### src/rtl/dma_ahb_pkg.sv
// Shared AHB3-Lite encodings and helpers for the DMA address-phase sequencer.
package dma_ahb_pkg;

  typedef enum logic [1:0] {
    HTRANS_IDLE   = 2'd0,
    HTRANS_BUSY   = 2'd1,
    HTRANS_NONSEQ = 2'd2,
    HTRANS_SEQ    = 2'd3
  } htrans_t;

  typedef enum logic [2:0] {
    HBURST_SINGLE = 3'd0,
    HBURST_INCR   = 3'd1,
    HBURST_WRAP4  = 3'd2,
    HBURST_INCR4  = 3'd3,
    HBURST_WRAP8  = 3'd4,
    HBURST_INCR8  = 3'd5,
    HBURST_WRAP16 = 3'd6,
    HBURST_INCR16 = 3'd7
  } hburst_t;

  typedef enum logic [2:0] {
    HSIZE_BYTE  = 3'd0,
    HSIZE_HALF  = 3'd1,
    HSIZE_WORD  = 3'd2,
    HSIZE_DWORD = 3'd3
  } hsize_t;

  typedef enum logic [2:0] {
    ST_IDLE  = 3'd0,
    ST_REQ   = 3'd1,
    ST_BURST = 3'd2,
    ST_DRAIN = 3'd3,
    ST_DONE  = 3'd4
  } seq_state_t;

  localparam int KB_BOUNDARY = 1024;

  // The reserved size code 3 behaves as a word transfer.
  function automatic logic [1:0] eff_size(input logic [1:0] size);
    return (size == 2'd3) ? 2'd2 : size;
  endfunction

  function automatic logic [4:0] burst_beats(input logic [1:0] code);
    case (code)
      2'd0:    return 5'd1;
      2'd1:    return 5'd4;
      2'd2:    return 5'd8;
      default: return 5'd16;
    endcase
  endfunction

  function automatic hburst_t burst_hburst(input logic [1:0] code);
    case (code)
      2'd0:    return HBURST_SINGLE;
      2'd1:    return HBURST_INCR4;
      2'd2:    return HBURST_INCR8;
      default: return HBURST_INCR16;
    endcase
  endfunction

endpackage

### src/rtl/dma_haddr_seq_if.sv
// AHB address-phase signals plus the external grant for one DMA stream port.
interface dma_haddr_seq_if
  import dma_ahb_pkg::*;
#(
  parameter int wbus = 32
) ();

  logic [wbus-1:0] haddr;
  htrans_t         htrans;
  hsize_t          hsize;
  hburst_t         hburst;
  logic            grant;
  logic            hready;

  modport master (output haddr, htrans, hsize, hburst, input grant, hready);
  modport slave  (input haddr, htrans, hsize, hburst, output grant, hready);

endinterface

### src/rtl/dma_haddr_step.sv
// Combinational address step and burst-length selection for the sequencer.
module dma_haddr_step
  import dma_ahb_pkg::*;
#(
  parameter int wbus = 32,
  parameter int wcnt = 16
) (
  input  logic [wbus-1:0] addr,
  input  logic [wcnt-1:0] remain,
  input  logic [1:0]      size,
  input  logic            inc,
  input  logic [1:0]      burst,
  input  logic            advance,
  output logic [wbus-1:0] next_addr,
  output logic [4:0]      len,
  output hburst_t         hburst
);

  logic [1:0]      sz;
  logic [wbus-1:0] beat_bytes;
  logic [9:0]      eval_low;
  logic [wcnt-1:0] eval_remain;
  logic [4:0]      nominal;
  logic [10:0]     span_end;
  logic            crosses;
  logic            too_short;
  logic            single;

  assign sz         = eff_size(size);
  assign beat_bytes = wbus'(1) << sz;
  assign next_addr  = inc ? addr + beat_bytes : addr;

  // With advance set the burst is sized for the position after the beat now
  // being accepted, so a back-to-back burst can start without a gap cycle.
  assign eval_low    = advance ? next_addr[9:0] : addr[9:0];
  assign eval_remain = advance ? remain - wcnt'(1) : remain;

  assign nominal   = burst_beats(burst);
  assign span_end  = 11'(eval_low) + (11'(nominal) << sz);
  assign crosses   = span_end > 11'(KB_BOUNDARY);
  assign too_short = eval_remain < wcnt'(nominal);
  assign single    = !inc || too_short || crosses;

  assign len    = single ? 5'd1 : nominal;
  assign hburst = single ? HBURST_SINGLE : burst_hburst(burst);

endmodule

### src/rtl/dma_haddr_seq.sv
// Address-phase sequencer for one DMA stream port on AHB3-Lite.
//
// state    | meaning
// IDLE     | waiting for start; config latched on start
// REQ      | address bus idle, waiting for grant (or abort)
// BURST    | issuing beats of one fixed-length burst
// DRAIN    | last data phase outstanding, wait for hready
// DONE     | one-cycle completion pulse
module dma_haddr_seq
  import dma_ahb_pkg::*;
#(
  parameter int wbus = 32,
  parameter int wcnt = 16
) (
  input  logic            i_clk,
  input  logic            i_nreset,
  input  logic            i_start,
  input  logic [wbus-1:0] i_base,
  input  logic [wcnt-1:0] i_ndata,
  input  logic [1:0]      i_size,
  input  logic            i_inc,
  input  logic [1:0]      i_burst,
  input  logic            i_abort,
  dma_haddr_seq_if.master bus,
  output logic            o_busy,
  output logic            o_done,
  output logic [wcnt-1:0] o_remain
);

  seq_state_t      state_q, state_d;
  logic [wbus-1:0] addr_q, addr_d;
  logic [wcnt-1:0] remain_q, remain_d;
  logic [1:0]      size_q, size_d;
  logic            inc_q, inc_d;
  logic [1:0]      burst_q, burst_d;
  hburst_t         hburst_q, hburst_d;
  logic [4:0]      beats_q, beats_d;
  logic            seq_q, seq_d;

  logic [wbus-1:0] base_aligned;
  logic [wbus-1:0] step_addr;
  logic [4:0]      step_len;
  hburst_t         step_hburst;

  dma_haddr_step #(
    .wbus(wbus),
    .wcnt(wcnt)
  ) u_step (
    .addr      (addr_q),
    .remain    (remain_q),
    .size      (size_q),
    .inc       (inc_q),
    .burst     (burst_q),
    .advance   (state_q == ST_BURST),
    .next_addr (step_addr),
    .len       (step_len),
    .hburst    (step_hburst)
  );

  assign base_aligned = i_base & ~((wbus'(1) << eff_size(i_size)) - wbus'(1));

  always_ff @(posedge i_clk or negedge i_nreset) begin
    if (!i_nreset) begin
      state_q  <= ST_IDLE;
      addr_q   <= '0;
      remain_q <= '0;
      size_q   <= '0;
      inc_q    <= 1'b0;
      burst_q  <= '0;
      hburst_q <= HBURST_SINGLE;
      beats_q  <= '0;
      seq_q    <= 1'b0;
    end else begin
      state_q  <= state_d;
      addr_q   <= addr_d;
      remain_q <= remain_d;
      size_q   <= size_d;
      inc_q    <= inc_d;
      burst_q  <= burst_d;
      hburst_q <= hburst_d;
      beats_q  <= beats_d;
      seq_q    <= seq_d;
    end
  end

  always_comb begin
    state_d  = state_q;
    addr_d   = addr_q;
    remain_d = remain_q;
    size_d   = size_q;
    inc_d    = inc_q;
    burst_d  = burst_q;
    hburst_d = hburst_q;
    beats_d  = beats_q;
    seq_d    = seq_q;

    case (state_q)
      ST_IDLE: begin
        if (i_start) begin
          addr_d   = base_aligned;
          remain_d = i_ndata;
          size_d   = i_size;
          inc_d    = i_inc;
          burst_d  = i_burst;
          state_d  = (i_ndata == '0) ? ST_DONE : ST_REQ;
        end
      end
      ST_REQ: begin
        if (i_abort) begin
          state_d = ST_DONE;
        end else if (bus.grant) begin
          state_d  = ST_BURST;
          hburst_d = step_hburst;
          beats_d  = step_len;
          seq_d    = 1'b0;
        end
      end
      ST_BURST: begin
        if (bus.hready) begin
          remain_d = remain_q - wcnt'(1);
          addr_d   = step_addr;
          seq_d    = 1'b1;
          beats_d  = beats_q - 5'd1;
          // Grant and abort only matter once the final beat of a burst goes.
          if (beats_q == 5'd1) begin
            if (remain_q == wcnt'(1) || i_abort) begin
              state_d = ST_DRAIN;
            end else if (bus.grant) begin
              hburst_d = step_hburst;
              beats_d  = step_len;
              seq_d    = 1'b0;
            end else begin
              state_d = ST_REQ;
            end
          end
        end
      end
      ST_DRAIN: begin
        if (bus.hready) state_d = ST_DONE;
      end
      ST_DONE: begin
        state_d = ST_IDLE;
      end
      default: begin
        state_d = ST_IDLE;
      end
    endcase
  end

  assign bus.haddr  = addr_q;
  assign bus.htrans = (state_q != ST_BURST) ? HTRANS_IDLE :
                      (seq_q ? HTRANS_SEQ : HTRANS_NONSEQ);
  assign bus.hsize  = hsize_t'({1'b0, eff_size(size_q)});
  assign bus.hburst = hburst_q;

  assign o_busy   = (state_q == ST_REQ) || (state_q == ST_BURST) || (state_q == ST_DRAIN);
  assign o_done   = (state_q == ST_DONE);
  assign o_remain = remain_q;

endmodule

### src/flat_wrapper.sv
// flat-port wrapper written by rule: the top's interface ports become plain ports
module dma_haddr_seq_flat import dma_ahb_pkg::*;
#(
  parameter int wbus = 32,
  parameter int wcnt = 16
)
  (i_clk, i_nreset, i_start, i_base, i_ndata, i_size, i_inc, i_burst, i_abort, o_busy, o_done, o_remain, bus_haddr, bus_htrans, bus_hsize, bus_hburst, bus_grant, bus_hready);
  dma_haddr_seq_if #(.wbus(wbus)) bus_i ();
  input  logic i_clk;
  input  logic i_nreset;
  input  logic i_start;
  input  logic [wbus-1:0] i_base;
  input  logic [wcnt-1:0] i_ndata;
  input  logic [1:0] i_size;
  input  logic i_inc;
  input  logic [1:0] i_burst;
  input  logic i_abort;
  output logic o_busy;
  output logic o_done;
  output logic [wcnt-1:0] o_remain;
  output wire logic [$bits(bus_i.haddr)-1:0] bus_haddr;
  output wire logic [$bits(bus_i.htrans)-1:0] bus_htrans;
  output wire logic [$bits(bus_i.hsize)-1:0] bus_hsize;
  output wire logic [$bits(bus_i.hburst)-1:0] bus_hburst;
  input wire logic [$bits(bus_i.grant)-1:0] bus_grant;
  input wire logic [$bits(bus_i.hready)-1:0] bus_hready;
  assign bus_haddr = bus_i.haddr;
  assign bus_htrans = bus_i.htrans;
  assign bus_hsize = bus_i.hsize;
  assign bus_hburst = bus_i.hburst;
  assign bus_i.grant = bus_grant;
  assign bus_i.hready = bus_hready;
  dma_haddr_seq #(.wbus(wbus), .wcnt(wcnt)) u_core (.i_clk(i_clk), .i_nreset(i_nreset), .i_start(i_start), .i_base(i_base), .i_ndata(i_ndata), .i_size(i_size), .i_inc(i_inc), .i_burst(i_burst), .i_abort(i_abort), .bus(bus_i), .o_busy(o_busy), .o_done(o_done), .o_remain(o_remain));
endmodule
### config.mk
export PLATFORM = asap7
export DESIGN_NAME = dma_haddr_seq_flat
export DESIGN_NICKNAME = d
export VERILOG_FILES = /design/src/rtl/dma_ahb_pkg.sv /design/src/rtl/dma_haddr_seq_if.sv /design/src/rtl/dma_haddr_step.sv /design/src/rtl/dma_haddr_seq.sv /design/src/flat_wrapper.sv
export SDC_FILE = /design/constraint.sdc
export NUM_CORES = 1
export LEC_CHECK = 0
export BUFFER_PORTS_ARGS = -buffer_cell BUFx2_ASAP7_75t_R
export CORE_UTILIZATION = 50
export CORNER = TC
export CTS_CLUSTER_DIAMETER = 40
export CTS_CLUSTER_SIZE = 40
export DETAILED_ROUTE_END_ITERATION = 7
export PLACE_DENSITY = 0.78
export SLEW_MARGIN = 20
export SYNTH_ARGS = -nofsm -noshare
export SYNTH_HDL_FRONTEND = slang
export SYNTH_SLANG_ARGS = --single-unit
### constraint.sdc
# times in ps, capacitances in fF
create_clock -name i_clk -period 470 [get_ports i_clk]
set_clock_uncertainty 5 [all_clocks]
set_input_delay 47 -clock i_clk [delete_from_list [all_inputs] [get_ports i_clk]]
set_output_delay 47 -clock i_clk [all_outputs]
set_load 5 [all_outputs]
==> flow_results.xml, run 1 <==
<?xml version="1.0" encoding="UTF-8"?>
<metrics>
  <group name="status">
    <metric name="run_status" unit="">complete, no violations</metric>
  </group>
  <group name="layout">
    <metric name="num-nets-final" unit="">847</metric>
    <metric name="drive_above_1_share" unit="%">36.4</metric>
    <metric name="diodes" unit="">0</metric>
    <metric name="area_growth" unit="%">22.3</metric>
    <metric name="layout.core_utilization" unit="%">62.9</metric>
    <metric name="design_area" unit="sq um">90.5</metric>
    <metric name="layout_fillers" unit="">792</metric>
    <metric name="number_of_non_filler_instances_in_the_completed_layout" unit="">880</metric>
  </group>
  <group name="synth">
    <metric name="synth.distinct_cells" unit="">36</metric>
    <metric name="postSynthAreaPerCell" unit="sq um">0.125</metric>
    <metric name="dominantRegCellSynth" unit="">DFFASRHQNx1</metric>
    <metric name="yosysTopAreaCellShare" unit="%">33.3</metric>
    <metric name="main_combinational_cell_family_by_area_after_synthesis" unit="">compound AO/OA/AOI/OAI gates</metric>
    <metric name="yosysWarnings" unit="">1</metric>
    <metric name="most_numerous_cell_types_in_the_synthesized_netlist" unit="">INVx1, AO21x1, DFFASRHQNx1</metric>
    <metric name="synth_area_leader_cell" unit="">DFFASRHQNx1</metric>
    <metric name="synth_async_sr_flop_share" unit="%">100</metric>
    <metric name="yosys-top-cells-area" unit="">DFFASRHQNx1, AO21x1, INVx1</metric>
    <metric name="adder_cell_fraction_of_synth_area" unit="%">0</metric>
    <metric name="synth_seq_area_share" unit="%">33.3</metric>
    <metric name="synth-compound-area-share" unit="%">32.0</metric>
    <metric name="yosys.area_share.simple" unit="%">21.1</metric>
    <metric name="ys_seq_elements" unit="">65</metric>
    <metric name="mappedNetlistArea" unit="sq um">74.0</metric>
    <metric name="synthMostInstantiatedCell" unit="">INVx1</metric>
    <metric name="share_of_the_synthesized_netlist_area_taken_by_xor_and_xnor_gates" unit="%">4.34</metric>
    <metric name="netlist_instances" unit="">592</metric>
  </group>
  <group name="hold_path">
    <metric name="holdCritPathClass" unit="">input port to flip-flop</metric>
  </group>
  <group name="critical_path">
    <metric name="worst-path-max-fanout" unit="">5</metric>
    <metric name="critPathLaunchType" unit="">flip-flop</metric>
    <metric name="cp-end-kind" unit="">flip-flop</metric>
    <metric name="cp.required" unit="ps">524</metric>
    <metric name="worstPathArrival" unit="ps">507</metric>
    <metric name="critPathKind" unit="">flip-flop to flip-flop</metric>
  </group>
  <group name="grt">
    <metric name="first_global_vias" unit="">6292</metric>
    <metric name="grt-ovfl-total" unit="">0</metric>
    <metric name="largest_net_degree_at_the_start_of_global_routing" unit="">57</metric>
    <metric name="first_pass_grt_wire_length" unit="um">2980</metric>
    <metric name="grt.total_usage" unit="%">11.6</metric>
  </group>
  <group name="timing">
    <metric name="grt_setup_unrepaired" unit="">false</metric>
    <metric name="timing_worst_slew_pin_value" unit="ps">237</metric>
    <metric name="timing.max_slew.rel_slack" unit="%">25.8</metric>
    <metric name="maxClockFrequency" unit="MHz">2210</metric>
    <metric name="count_of_pins_over_their_slew_limit" unit="">0</metric>
    <metric name="timing.final.setup_violations" unit="">0</metric>
    <metric name="holdWs" unit="ps">4.80</metric>
    <metric name="final.min_clock_period" unit="ps">454</metric>
    <metric name="finalHoldViolations" unit="">0</metric>
    <metric name="min_period_over_period" unit="%">96.5</metric>
  </group>
  <group name="detailed_routing">
    <metric name="detailroute.wirelength.m3" unit="um">935</metric>
    <metric name="detail-route-antenna-nets" unit="">0</metric>
    <metric name="dr_wl_m4" unit="um">220</metric>
    <metric name="drt-total-wl" unit="um">1890</metric>
    <metric name="detailedRoute.firstIterationViolations" unit="">166</metric>
    <metric name="route.detailed.drc" unit="">0</metric>
    <metric name="vias_per_cell" unit="">7.54</metric>
    <metric name="wl_per_cell" unit="um">2.15</metric>
    <metric name="drt_pass1_iterations" unit="">3</metric>
    <metric name="routed-via-count" unit="">6635</metric>
    <metric name="wire_length_on_m2" unit="um">640</metric>
  </group>
  <group name="power_and_ir_drop">
    <metric name="static-leakage-power" unit="nW">64.3</metric>
    <metric name="vdd.ir_drop.worst" unit="uV">3260</metric>
    <metric name="power_density" unit="nW/um^2">16100</metric>
    <metric name="post-layout-total-power" unit="mW">1.46</metric>
  </group>
  <group name="die">
    <metric name="core_region_area" unit="sq um">144</metric>
    <metric name="die_area" unit="sq um">201</metric>
    <metric name="initial_core_util" unit="%">51.5</metric>
    <metric name="die-width" unit="um">14.2</metric>
    <metric name="fp.dieH" unit="um">14.2</metric>
    <metric name="top_level_ports" unit="">117</metric>
    <metric name="num_rows" unit="">44</metric>
  </group>
  <group name="cts">
    <metric name="cts_tree" unit="">built</metric>
    <metric name="cts-htree-levels" unit="">3</metric>
    <metric name="ctsRootBufferMaster" unit="">BUFx4</metric>
    <metric name="cts.path.max_buffers" unit="">2</metric>
    <metric name="clkTransAtPathRegs" unit="ps">21</metric>
    <metric name="clkSinkCount" unit="">65</metric>
    <metric name="cts_buffers" unit="">9</metric>
    <metric name="clock_insertion_delay_at_the_later_pin_of_the_skew_report" unit="ps">64</metric>
    <metric name="cts_post_setup_buffers_inserted" unit="">0</metric>
  </group>
  <group name="placed_design">
    <metric name="dp_cells" unit="">852</metric>
    <metric name="numPortBuffers" unit="">115</metric>
    <metric name="placement.cell_area" unit="sq um">87.7</metric>
    <metric name="hpwl_after_dpl" unit="um">1420</metric>
    <metric name="routabilityCongestion" unit="">0.587</metric>
  </group>
  <group name="run">
    <metric name="timing.max_cap.violations" unit="">0</metric>
  </group>
</metrics>
stage by stage:
| stage | setup WS (ps) | TNS, ps |
|---|---|---|
| detailed placement | 22.7 | 0 |
| finish | 16.5 | 0 |
| global route | 9.15 | 0 |
| floorplan | -60.5 | -194 |
| CTS | 19.4 | 0 |
| global placement | 26.9 | 0 |
kinds of logic (layout without fill, tap and decap cells):
kind of cell | Yosys count | in the layout
AO/OA/AOI/OAI | 210 | 210
other | 2 | 66
buffers and inverters | 125 | 261
XOR/XNOR | 20 | 20
flip-flops | 65 | 65
AND/OR/NAND/NOR | 170 | 170
registers in the layout (all words and copies together) (netlist names):
register           count
u_core.beats_q         5
u_core.burst_q         2
u_core.bus.haddr      32
u_core.bus.hburst      3
u_core.inc_q           1
u_core.o_remain       16
u_core.seq_q           1
u_core.size_q          2
u_core.state_q         3
report_power, final:
group | internal (mW) | switching [mW] | total, mW
clock | 0.0623 | 0.0641 | 0.126
sequential | 0.276 | 0.0876 | 0.364
combinational | 0.425 | 0.543 | 0.968
total | 0.764 | 0.695 | 1.46
final timing paths:
| check | end | from | depth (start not counted) | slack [ps] |
|---|---|---|---|---|
| worst max register to register | u_core.bus.haddr[31] | u_core.bus.haddr[4] | 10 | 16 |
| max in group asynchronous | u_core.bus.haddr[29] | i_nreset | 2 | 337 |
| worst min-delay path | u_core.bus.haddr[6] | i_base[6] | 3 | 5 |
| min in group asynchronous | u_core.beats_q[2] | i_nreset | 1 | 14 |
| worst max-delay path | u_core.bus.haddr[31] | u_core.bus.haddr[4] | 10 | 16 |
| worst min register to register | u_core.bus.haddr[14] | u_core.bus.haddr[14] | 1 | 56 |
cells in the final DEF (no fill, tap or decap), drive strengths merged, types with 8 or more instances in the layout:
master / count
AND2: 24
AND3: 24
AND4: 15
AO21: 67
AO22: 24
AO32: 20
AOI21: 14
AOI22: 12
BUF: 177
DFFASRHQN: 65
INV: 84
NAND2: 21
NOR2: 21
OA21: 32
OA211: 8
OAI21: 12
OAI22: 8
OR2: 10
OR3: 31
OR4: 14
TIEHI: 65
XNOR2: 16
worst max-delay path, stage by stage (launching register included):
cell and delay (ps):
DFFASRHQNx1 64, OR4x1 45, OR3x1 33, OR5x1 51, OR4x1 44, OR4x1 43
OR3x1 34, OR4x1 50, OA21x2 30, OA21x2 23, AO21x2 25
timing repair:
item	in CTS	in global routing
hold buffers	10	3
gates resized for setup	0	0
endpoints found under the hold margin	10	3
routing by layer:
layer,GRT usage [%],share of wire [%],vias up
M1,-,-,2441
M2,26.1,34,3561
M3,23.6,49,541
M4,2.50,12,92
M5,4.46,4.9,0
M6,0,0,0
M7,0,0,-
cell type report:
cell class                 count  area [sq um]  area share [%]
tie                           66          2.89            3.19
clock inverter                 3         0.262           0.290
tap                           88          2.57            2.84
multi-input combinational    400          42.5            47.0
timing repair buffer         165          12.6            13.9
clock buffer                  12          1.50            1.66
inverter                      81          3.56            3.93
sequential                    65          24.6            27.2
Note: power is estimated with default switching activity, not from simulation.
==> inputs of run 2 (changes only) <==
Settings changed: PLACE_DENSITY 0.78 to 0.75.
Clock period 470 ps to 495 ps, I/O delays scaled along.
==> flow_results.xml, run 2 (synthesized netlist as in run 1, its figures left out) <==
<?xml version="1.0" encoding="UTF-8"?>
<metrics>
  <group name="power_and_ir_drop">
    <metric name="comb_power_share" unit="%">65.4</metric>
    <metric name="power_switching" unit="uW">653</metric>
    <metric name="vdd.ir_drop.worst" unit="uV">3390</metric>
    <metric name="static-leakage-power" unit="nW">63.6</metric>
    <metric name="power_density" unit="nW/um^2">15400</metric>
    <metric name="seq_power_share" unit="%">25.3</metric>
    <metric name="net_switching_share_of_the_total_power" unit="%">47.3</metric>
    <metric name="clock_power_share" unit="%">9.4</metric>
    <metric name="post-layout-total-power" unit="mW">1.38</metric>
    <metric name="internal-power" unit="uW">727</metric>
  </group>
  <group name="layout">
    <metric name="multi_input_gate_area_in_the_final_layout" unit="sq um">42.5</metric>
    <metric name="layout_fillers" unit="">805</metric>
    <metric name="num-nets-final" unit="">832</metric>
    <metric name="diodes" unit="">0</metric>
    <metric name="seqCellArea" unit="sq um">24.6</metric>
    <metric name="largest_reg_flops" unit="">32</metric>
    <metric name="drive_above_1_share" unit="%">35.2</metric>
    <metric name="layout_commonest_cell" unit="">BUFx2</metric>
    <metric name="layout_common_cells" unit="">BUFx2, INVx1, AO21x1, DFFASRHQNx1, TIEHIx1</metric>
    <metric name="area_growth" unit="%">21.5</metric>
  </group>
  <group name="critical_path">
    <metric name="timing.critical_path.from" unit="">u_core.bus.haddr[4]</metric>
    <metric name="path_cells" unit="">OR4x1 -&gt; OR3x1 -&gt; OR5x1 -&gt; OR4x1 -&gt; OR4x1 -&gt; OR3x1 -&gt; OR4x1 -&gt; OA21x2 -&gt; OA21x2 -&gt; AO21x2</metric>
    <metric name="cp-end-kind" unit="">flip-flop</metric>
    <metric name="cp.required" unit="ps">548</metric>
    <metric name="timing.critical_path.slowest_stage_cell" unit="">DFFASRHQNx1</metric>
    <metric name="timing.rr.start" unit="">u_core.bus.haddr[4]</metric>
    <metric name="most_common_cell_type_on_the_critical_path" unit="">OR4x1</metric>
    <metric name="critical_path.endpoint" unit="">u_core.bus.haddr[31]</metric>
    <metric name="cp_slowest_stage_delay" unit="ps">68</metric>
    <metric name="worstSetupPathDepth" unit="">10</metric>
    <metric name="critPathTopFamily" unit="">simple AND/OR/NAND/NOR gates</metric>
    <metric name="worstPathArrival" unit="ps">525</metric>
    <metric name="regToRegEndpoint" unit="">u_core.bus.haddr[31]</metric>
    <metric name="worst-path-buf-inv" unit="">0</metric>
    <metric name="critPathLaunchType" unit="">flip-flop</metric>
    <metric name="r2r_setup_slack" unit="ps">23</metric>
    <metric name="critPathKind" unit="">flip-flop to flip-flop</metric>
    <metric name="worst-path-max-fanout" unit="">5</metric>
    <metric name="r2r_cells" unit="">10</metric>
  </group>
  <group name="grt">
    <metric name="grt_util_m2" unit="%">25.4</metric>
    <metric name="grt-ovfl-total" unit="">0</metric>
    <metric name="grt.m4_usage" unit="%">3.18</metric>
    <metric name="largest_net_degree_at_the_start_of_global_routing" unit="">57</metric>
    <metric name="first_pass_grt_wire_length" unit="um">2930</metric>
    <metric name="grt.busiest_layer" unit="">M2</metric>
    <metric name="first_global_vias" unit="">6150</metric>
    <metric name="grt.m3_usage" unit="%">23.0</metric>
    <metric name="grt.total_usage" unit="%">11.4</metric>
  </group>
  <group name="die">
    <metric name="fp.dieH" unit="um">14.2</metric>
    <metric name="die_area" unit="sq um">201</metric>
    <metric name="core_region_area" unit="sq um">144</metric>
    <metric name="initial_core_util" unit="%">51.5</metric>
    <metric name="num_rows" unit="">44</metric>
    <metric name="top_level_ports" unit="">117</metric>
    <metric name="die-width" unit="um">14.2</metric>
  </group>
  <group name="run">
    <metric name="timing.max_cap.violations" unit="">0</metric>
  </group>
  <group name="detailed_routing">
    <metric name="routed-via-count" unit="">6588</metric>
    <metric name="drt_pass1_iterations" unit="">4</metric>
    <metric name="detail-route-antenna-nets" unit="">0</metric>
    <metric name="drt-total-wl" unit="um">1880</metric>
    <metric name="vias_per_cell" unit="">7.61</metric>
    <metric name="route.detailed.drc" unit="">0</metric>
    <metric name="wl_per_cell" unit="um">2.18</metric>
    <metric name="detailedRoute.firstIterationViolations" unit="">188</metric>
  </group>
  <group name="cts">
    <metric name="cts_post_setup_buffers_inserted" unit="">0</metric>
    <metric name="cts.path.max_buffers" unit="">2</metric>
    <metric name="clock_insertion_delay_at_the_later_pin_of_the_skew_report" unit="ps">64</metric>
    <metric name="clkSinkCount" unit="">65</metric>
    <metric name="post_cts_hold_buffer_count" unit="">3</metric>
    <metric name="cts-htree-levels" unit="">3</metric>
    <metric name="post_cts_resized" unit="">0</metric>
    <metric name="cts_tree" unit="">built</metric>
    <metric name="cts_buffers" unit="">9</metric>
    <metric name="ctsRootBufferMaster" unit="">BUFx4</metric>
    <metric name="clkTransAtPathRegs" unit="ps">21</metric>
  </group>
  <group name="timing">
    <metric name="timing_worst_slew_pin_value" unit="ps">191</metric>
    <metric name="grt_setup_unrepaired" unit="">false</metric>
    <metric name="finalWorstSetupSlack" unit="ps">22.9</metric>
    <metric name="final.min_clock_period" unit="ps">472</metric>
    <metric name="min_period_over_period" unit="%">95.4</metric>
    <metric name="finalHoldViolations" unit="">0</metric>
    <metric name="timing.final.setup_violations" unit="">0</metric>
    <metric name="timing.max_slew.rel_slack" unit="%">40.3</metric>
    <metric name="setup_tns" unit="ps">0</metric>
    <metric name="count_of_pins_over_their_slew_limit" unit="">0</metric>
    <metric name="maxClockFrequency" unit="MHz">2120</metric>
  </group>
  <group name="placed_design">
    <metric name="routabilityCongestion" unit="">0.573</metric>
    <metric name="hpwl_after_dpl" unit="um">1360</metric>
    <metric name="numPortBuffers" unit="">115</metric>
    <metric name="post-place-ws" unit="ps">29.7</metric>
  </group>
  <group name="hold_path">
    <metric name="holdCritPathClass" unit="">input port to flip-flop</metric>
  </group>
  <group name="status">
    <metric name="run_status" unit="">complete, no violations</metric>
  </group>
</metrics>
[run 2: power by group through the flow]
stage	sequential, mW	clock, mW	combinational [mW]
floorplan	0.335	0	0.750
global placement	0.350	0	0.883
detailed placement	0.351	0	0.892
CTS	0.347	0.130	0.896
global route	0.354	0.135	0.939
finish	0.349	0.129	0.902
[run 2: layout make-up]
cell class | count | area share (%)
Tap cell | 88 | 2.86
Tie cell | 66 | 3.21
Multi-Input combinational cell | 400 | 47.3
Sequential cell | 65 | 27.4
Clock buffer | 16 | 2.17
Inverter | 81 | 3.96
Timing Repair Buffer | 150 | 13.1
[run 2: metrics by stage]
step	hold WS [ps]	area [sq um]	utilization, %	std cells
5_1_grt	0.414	89.9	62.5	866
6_report	3.91	89.9	62.5	866
3_5_place_dp	58.1	86.8	60.4	840
4_1_cts	0.150	88.9	61.9	859
2_1_floorplan	23.3	76.8	-	656
3_3_place_gp	58.5	86.8	60.4	840
[run 2: per-layer routing]
layer / routed length (um) / share of wire, %
M7: 0 / 0
M6: 0 / 0
M5: 90 / 4.8
M4: 238 / 13
M3: 923 / 49
M2: 632 / 34
[run 2: how the worst min path moves through the flow]
stage | start | end | cells after the start
6_report | i_base[11] | u_core.bus.haddr[11] | 3
4_1_cts | i_size[0] | u_core.size_q[0] | 2
5_1_grt | i_base[11] | u_core.bus.haddr[11] | 3
3_3_place_gp | u_core.bus.haddr[14] | u_core.bus.haddr[14] | 1
2_1_floorplan | i_nreset | u_core.beats_q[0] | 0
3_5_place_dp | u_core.bus.haddr[13] | u_core.bus.haddr[13] | 1
[run 2: tightest hold or removal path: cells and delay by family]
family          cells  cell delay (ps)
compound gates      2               21
buf+inv             1               16
==> inputs of run 3 (changes only) <==
Settings changed: CORE_UTILIZATION 50 to 57, PLACE_DENSITY 0.75 to not set, PLACE_DENSITY_LB_ADDON set to 0.1.
==> flow_results.xml, run 3 (synthesized netlist as in run 1, its figures left out) <==
<?xml version="1.0" encoding="UTF-8"?>
<metrics>
  <group name="layout">
    <metric name="layout_commonest_cell" unit="">BUFx2</metric>
    <metric name="layout.core_utilization" unit="%">70.8</metric>
    <metric name="number_of_non_filler_instances_in_the_completed_layout" unit="">857</metric>
    <metric name="diodes" unit="">0</metric>
    <metric name="layout_common_cells" unit="">BUFx2, INVx1, AO21x1, DFFASRHQNx1, TIEHIx1</metric>
    <metric name="area_growth" unit="%">20.2</metric>
    <metric name="num-nets-final" unit="">830</metric>
    <metric name="drive_above_1_share" unit="%">35.0</metric>
    <metric name="largest_reg_flops" unit="">32</metric>
  </group>
  <group name="power_and_ir_drop">
    <metric name="static-leakage-power" unit="nW">62.3</metric>
    <metric name="post-layout-total-power" unit="mW">1.37</metric>
    <metric name="power_density" unit="nW/um^2">15400</metric>
    <metric name="vdd.ir_drop.worst" unit="uV">4040</metric>
  </group>
  <group name="critical_path">
    <metric name="r2r_setup_slack" unit="ps">21</metric>
    <metric name="critPathKind" unit="">flip-flop to flip-flop</metric>
    <metric name="worstPathArrival" unit="ps">528</metric>
    <metric name="most_common_cell_type_on_the_critical_path" unit="">OR4x1</metric>
    <metric name="cp_slowest_stage_delay" unit="ps">64</metric>
    <metric name="cp-end-kind" unit="">flip-flop</metric>
    <metric name="critPathLaunchType" unit="">flip-flop</metric>
    <metric name="worst-path-max-fanout" unit="">5</metric>
    <metric name="timing.critical_path.slowest_stage_cell" unit="">DFFASRHQNx1</metric>
    <metric name="path_cells" unit="">OR4x1 -&gt; OR3x1 -&gt; OR5x1 -&gt; OR4x1 -&gt; OR4x1 -&gt; OR3x1 -&gt; OR4x1 -&gt; OA21x2 -&gt; OA21x2 -&gt; AO21x2</metric>
    <metric name="cp.required" unit="ps">548</metric>
  </group>
  <group name="die">
    <metric name="top_level_ports" unit="">117</metric>
    <metric name="fp.dieH" unit="um">13.4</metric>
    <metric name="die_area" unit="sq um">179</metric>
    <metric name="initial_core_util" unit="%">58.9</metric>
    <metric name="num_rows" unit="">41</metric>
    <metric name="core_region_area" unit="sq um">126</metric>
    <metric name="die-width" unit="um">13.4</metric>
  </group>
  <group name="detailed_routing">
    <metric name="vias_per_cell" unit="">7.76</metric>
    <metric name="detail-route-antenna-nets" unit="">0</metric>
    <metric name="wl_per_cell" unit="um">2.17</metric>
    <metric name="route.detailed.drc" unit="">0</metric>
    <metric name="drt-total-wl" unit="um">1860</metric>
    <metric name="drt_pass1_iterations" unit="">4</metric>
    <metric name="detailedRoute.firstIterationViolations" unit="">169</metric>
    <metric name="routed-via-count" unit="">6652</metric>
  </group>
  <group name="cts">
    <metric name="ctsRootBufferMaster" unit="">BUFx4</metric>
    <metric name="clkSinkCount" unit="">65</metric>
    <metric name="cts_buffers" unit="">9</metric>
    <metric name="post_cts_resized" unit="">0</metric>
    <metric name="cts.path.max_buffers" unit="">2</metric>
    <metric name="post_cts_hold_buffer_count" unit="">3</metric>
    <metric name="cts_tree" unit="">built</metric>
    <metric name="cts_post_setup_buffers_inserted" unit="">0</metric>
    <metric name="cts-htree-levels" unit="">3</metric>
    <metric name="clock_insertion_delay_at_the_later_pin_of_the_skew_report" unit="ps">63</metric>
    <metric name="clkTransAtPathRegs" unit="ps">21</metric>
  </group>
  <group name="run">
    <metric name="timing.max_cap.violations" unit="">0</metric>
  </group>
  <group name="timing">
    <metric name="count_of_pins_over_their_slew_limit" unit="">0</metric>
    <metric name="timing.max_slew.rel_slack" unit="%">30.8</metric>
    <metric name="finalWorstSetupSlack" unit="ps">20.6</metric>
    <metric name="maxClockFrequency" unit="MHz">2110</metric>
    <metric name="min_period_over_period" unit="%">95.8</metric>
    <metric name="grt_setup_unrepaired" unit="">false</metric>
    <metric name="holdWs" unit="ps">4.48</metric>
    <metric name="timing.final.setup_violations" unit="">0</metric>
    <metric name="final.min_clock_period" unit="ps">474</metric>
    <metric name="timing_worst_slew_pin_value" unit="ps">222</metric>
    <metric name="finalHoldViolations" unit="">0</metric>
  </group>
  <group name="placed_design">
    <metric name="routabilityCongestion" unit="">0.605</metric>
    <metric name="post-place-ws" unit="ps">25.6</metric>
    <metric name="numPortBuffers" unit="">115</metric>
    <metric name="hpwl_after_dpl" unit="um">1380</metric>
    <metric name="dp_cells" unit="">836</metric>
  </group>
  <group name="status">
    <metric name="run_status" unit="">complete, no violations</metric>
  </group>
  <group name="grt">
    <metric name="grt.total_usage" unit="%">12.6</metric>
    <metric name="first_global_vias" unit="">6075</metric>
    <metric name="grt-ovfl-total" unit="">0</metric>
    <metric name="largest_net_degree_at_the_start_of_global_routing" unit="">57</metric>
    <metric name="first_pass_grt_wire_length" unit="um">2920</metric>
  </group>
  <group name="hold_path">
    <metric name="holdCritPathClass" unit="">input port to flip-flop</metric>
  </group>
</metrics>
-- run 3: worst paths after layout --
check / start / endpoint / cells after the start
worst max register to register: u_core.bus.haddr[6] / u_core.bus.haddr[31] / 10
max in group asynchronous: i_nreset / u_core.o_remain[11] / 2
worst min register to register: u_core.bus.haddr[14] / u_core.bus.haddr[14] / 1
worst max-delay path: u_core.bus.haddr[6] / u_core.bus.haddr[31] / 10
min in group asynchronous: i_nreset / u_core.bus.hburst[2] / 1
worst min-delay path: i_base[20] / u_core.bus.haddr[20] / 3
-- run 3: critical path, delay by kind of cell (launching register included) --
| family | cells | cell delay, ps |
|---|---|---|
| AND/OR/NAND/NOR | 7 | 322 |
| AO/OA/AOI/OAI | 3 | 78 |
| flip-flops | 1 | 64 |
-- run 3: where the power goes --
| part | leakage (nW) | total (mW) | internal (mW) | switching (mW) |
|---|---|---|---|---|
| registers | 11.4 | 0.350 | 0.262 | 0.0874 |
| logic | 48.7 | 0.904 | 0.395 | 0.509 |
| clock network | 2.21 | 0.119 | 0.0626 | 0.0561 |
-- run 3: final cells by class --
type / instances / area [sq um]
tie: 66 / 2.89
inverter: 81 / 3.56
tap: 82 / 2.39
fill: 712 / 36.7
multi-input combinational: 400 / 42.5
sequential: 65 / 24.6
clock inverter: 1 / 0.0729
clock buffer: 14 / 1.68
timing repair buffer: 148 / 11.2
-- run 3: per-layer routing --
| layer | GRT usage (%) | routed length (um) |
|---|---|---|
| M4 | 3.32 | 259 |
| M3 | 24.8 | 887 |
| M2 | 28.9 | 613 |
| M6 | 0 | 0 |
| M5 | 5.08 | 96 |
| M7 | 0 | 0 |
-- run 3: per-stage QoR --
stage	TNS, ps	area, sq um
floorplan	-85.9	76.8
finish	0	88.9
global placement	0	86.7
global route	0	88.9
detailed placement	0	86.7
CTS	0	88.7
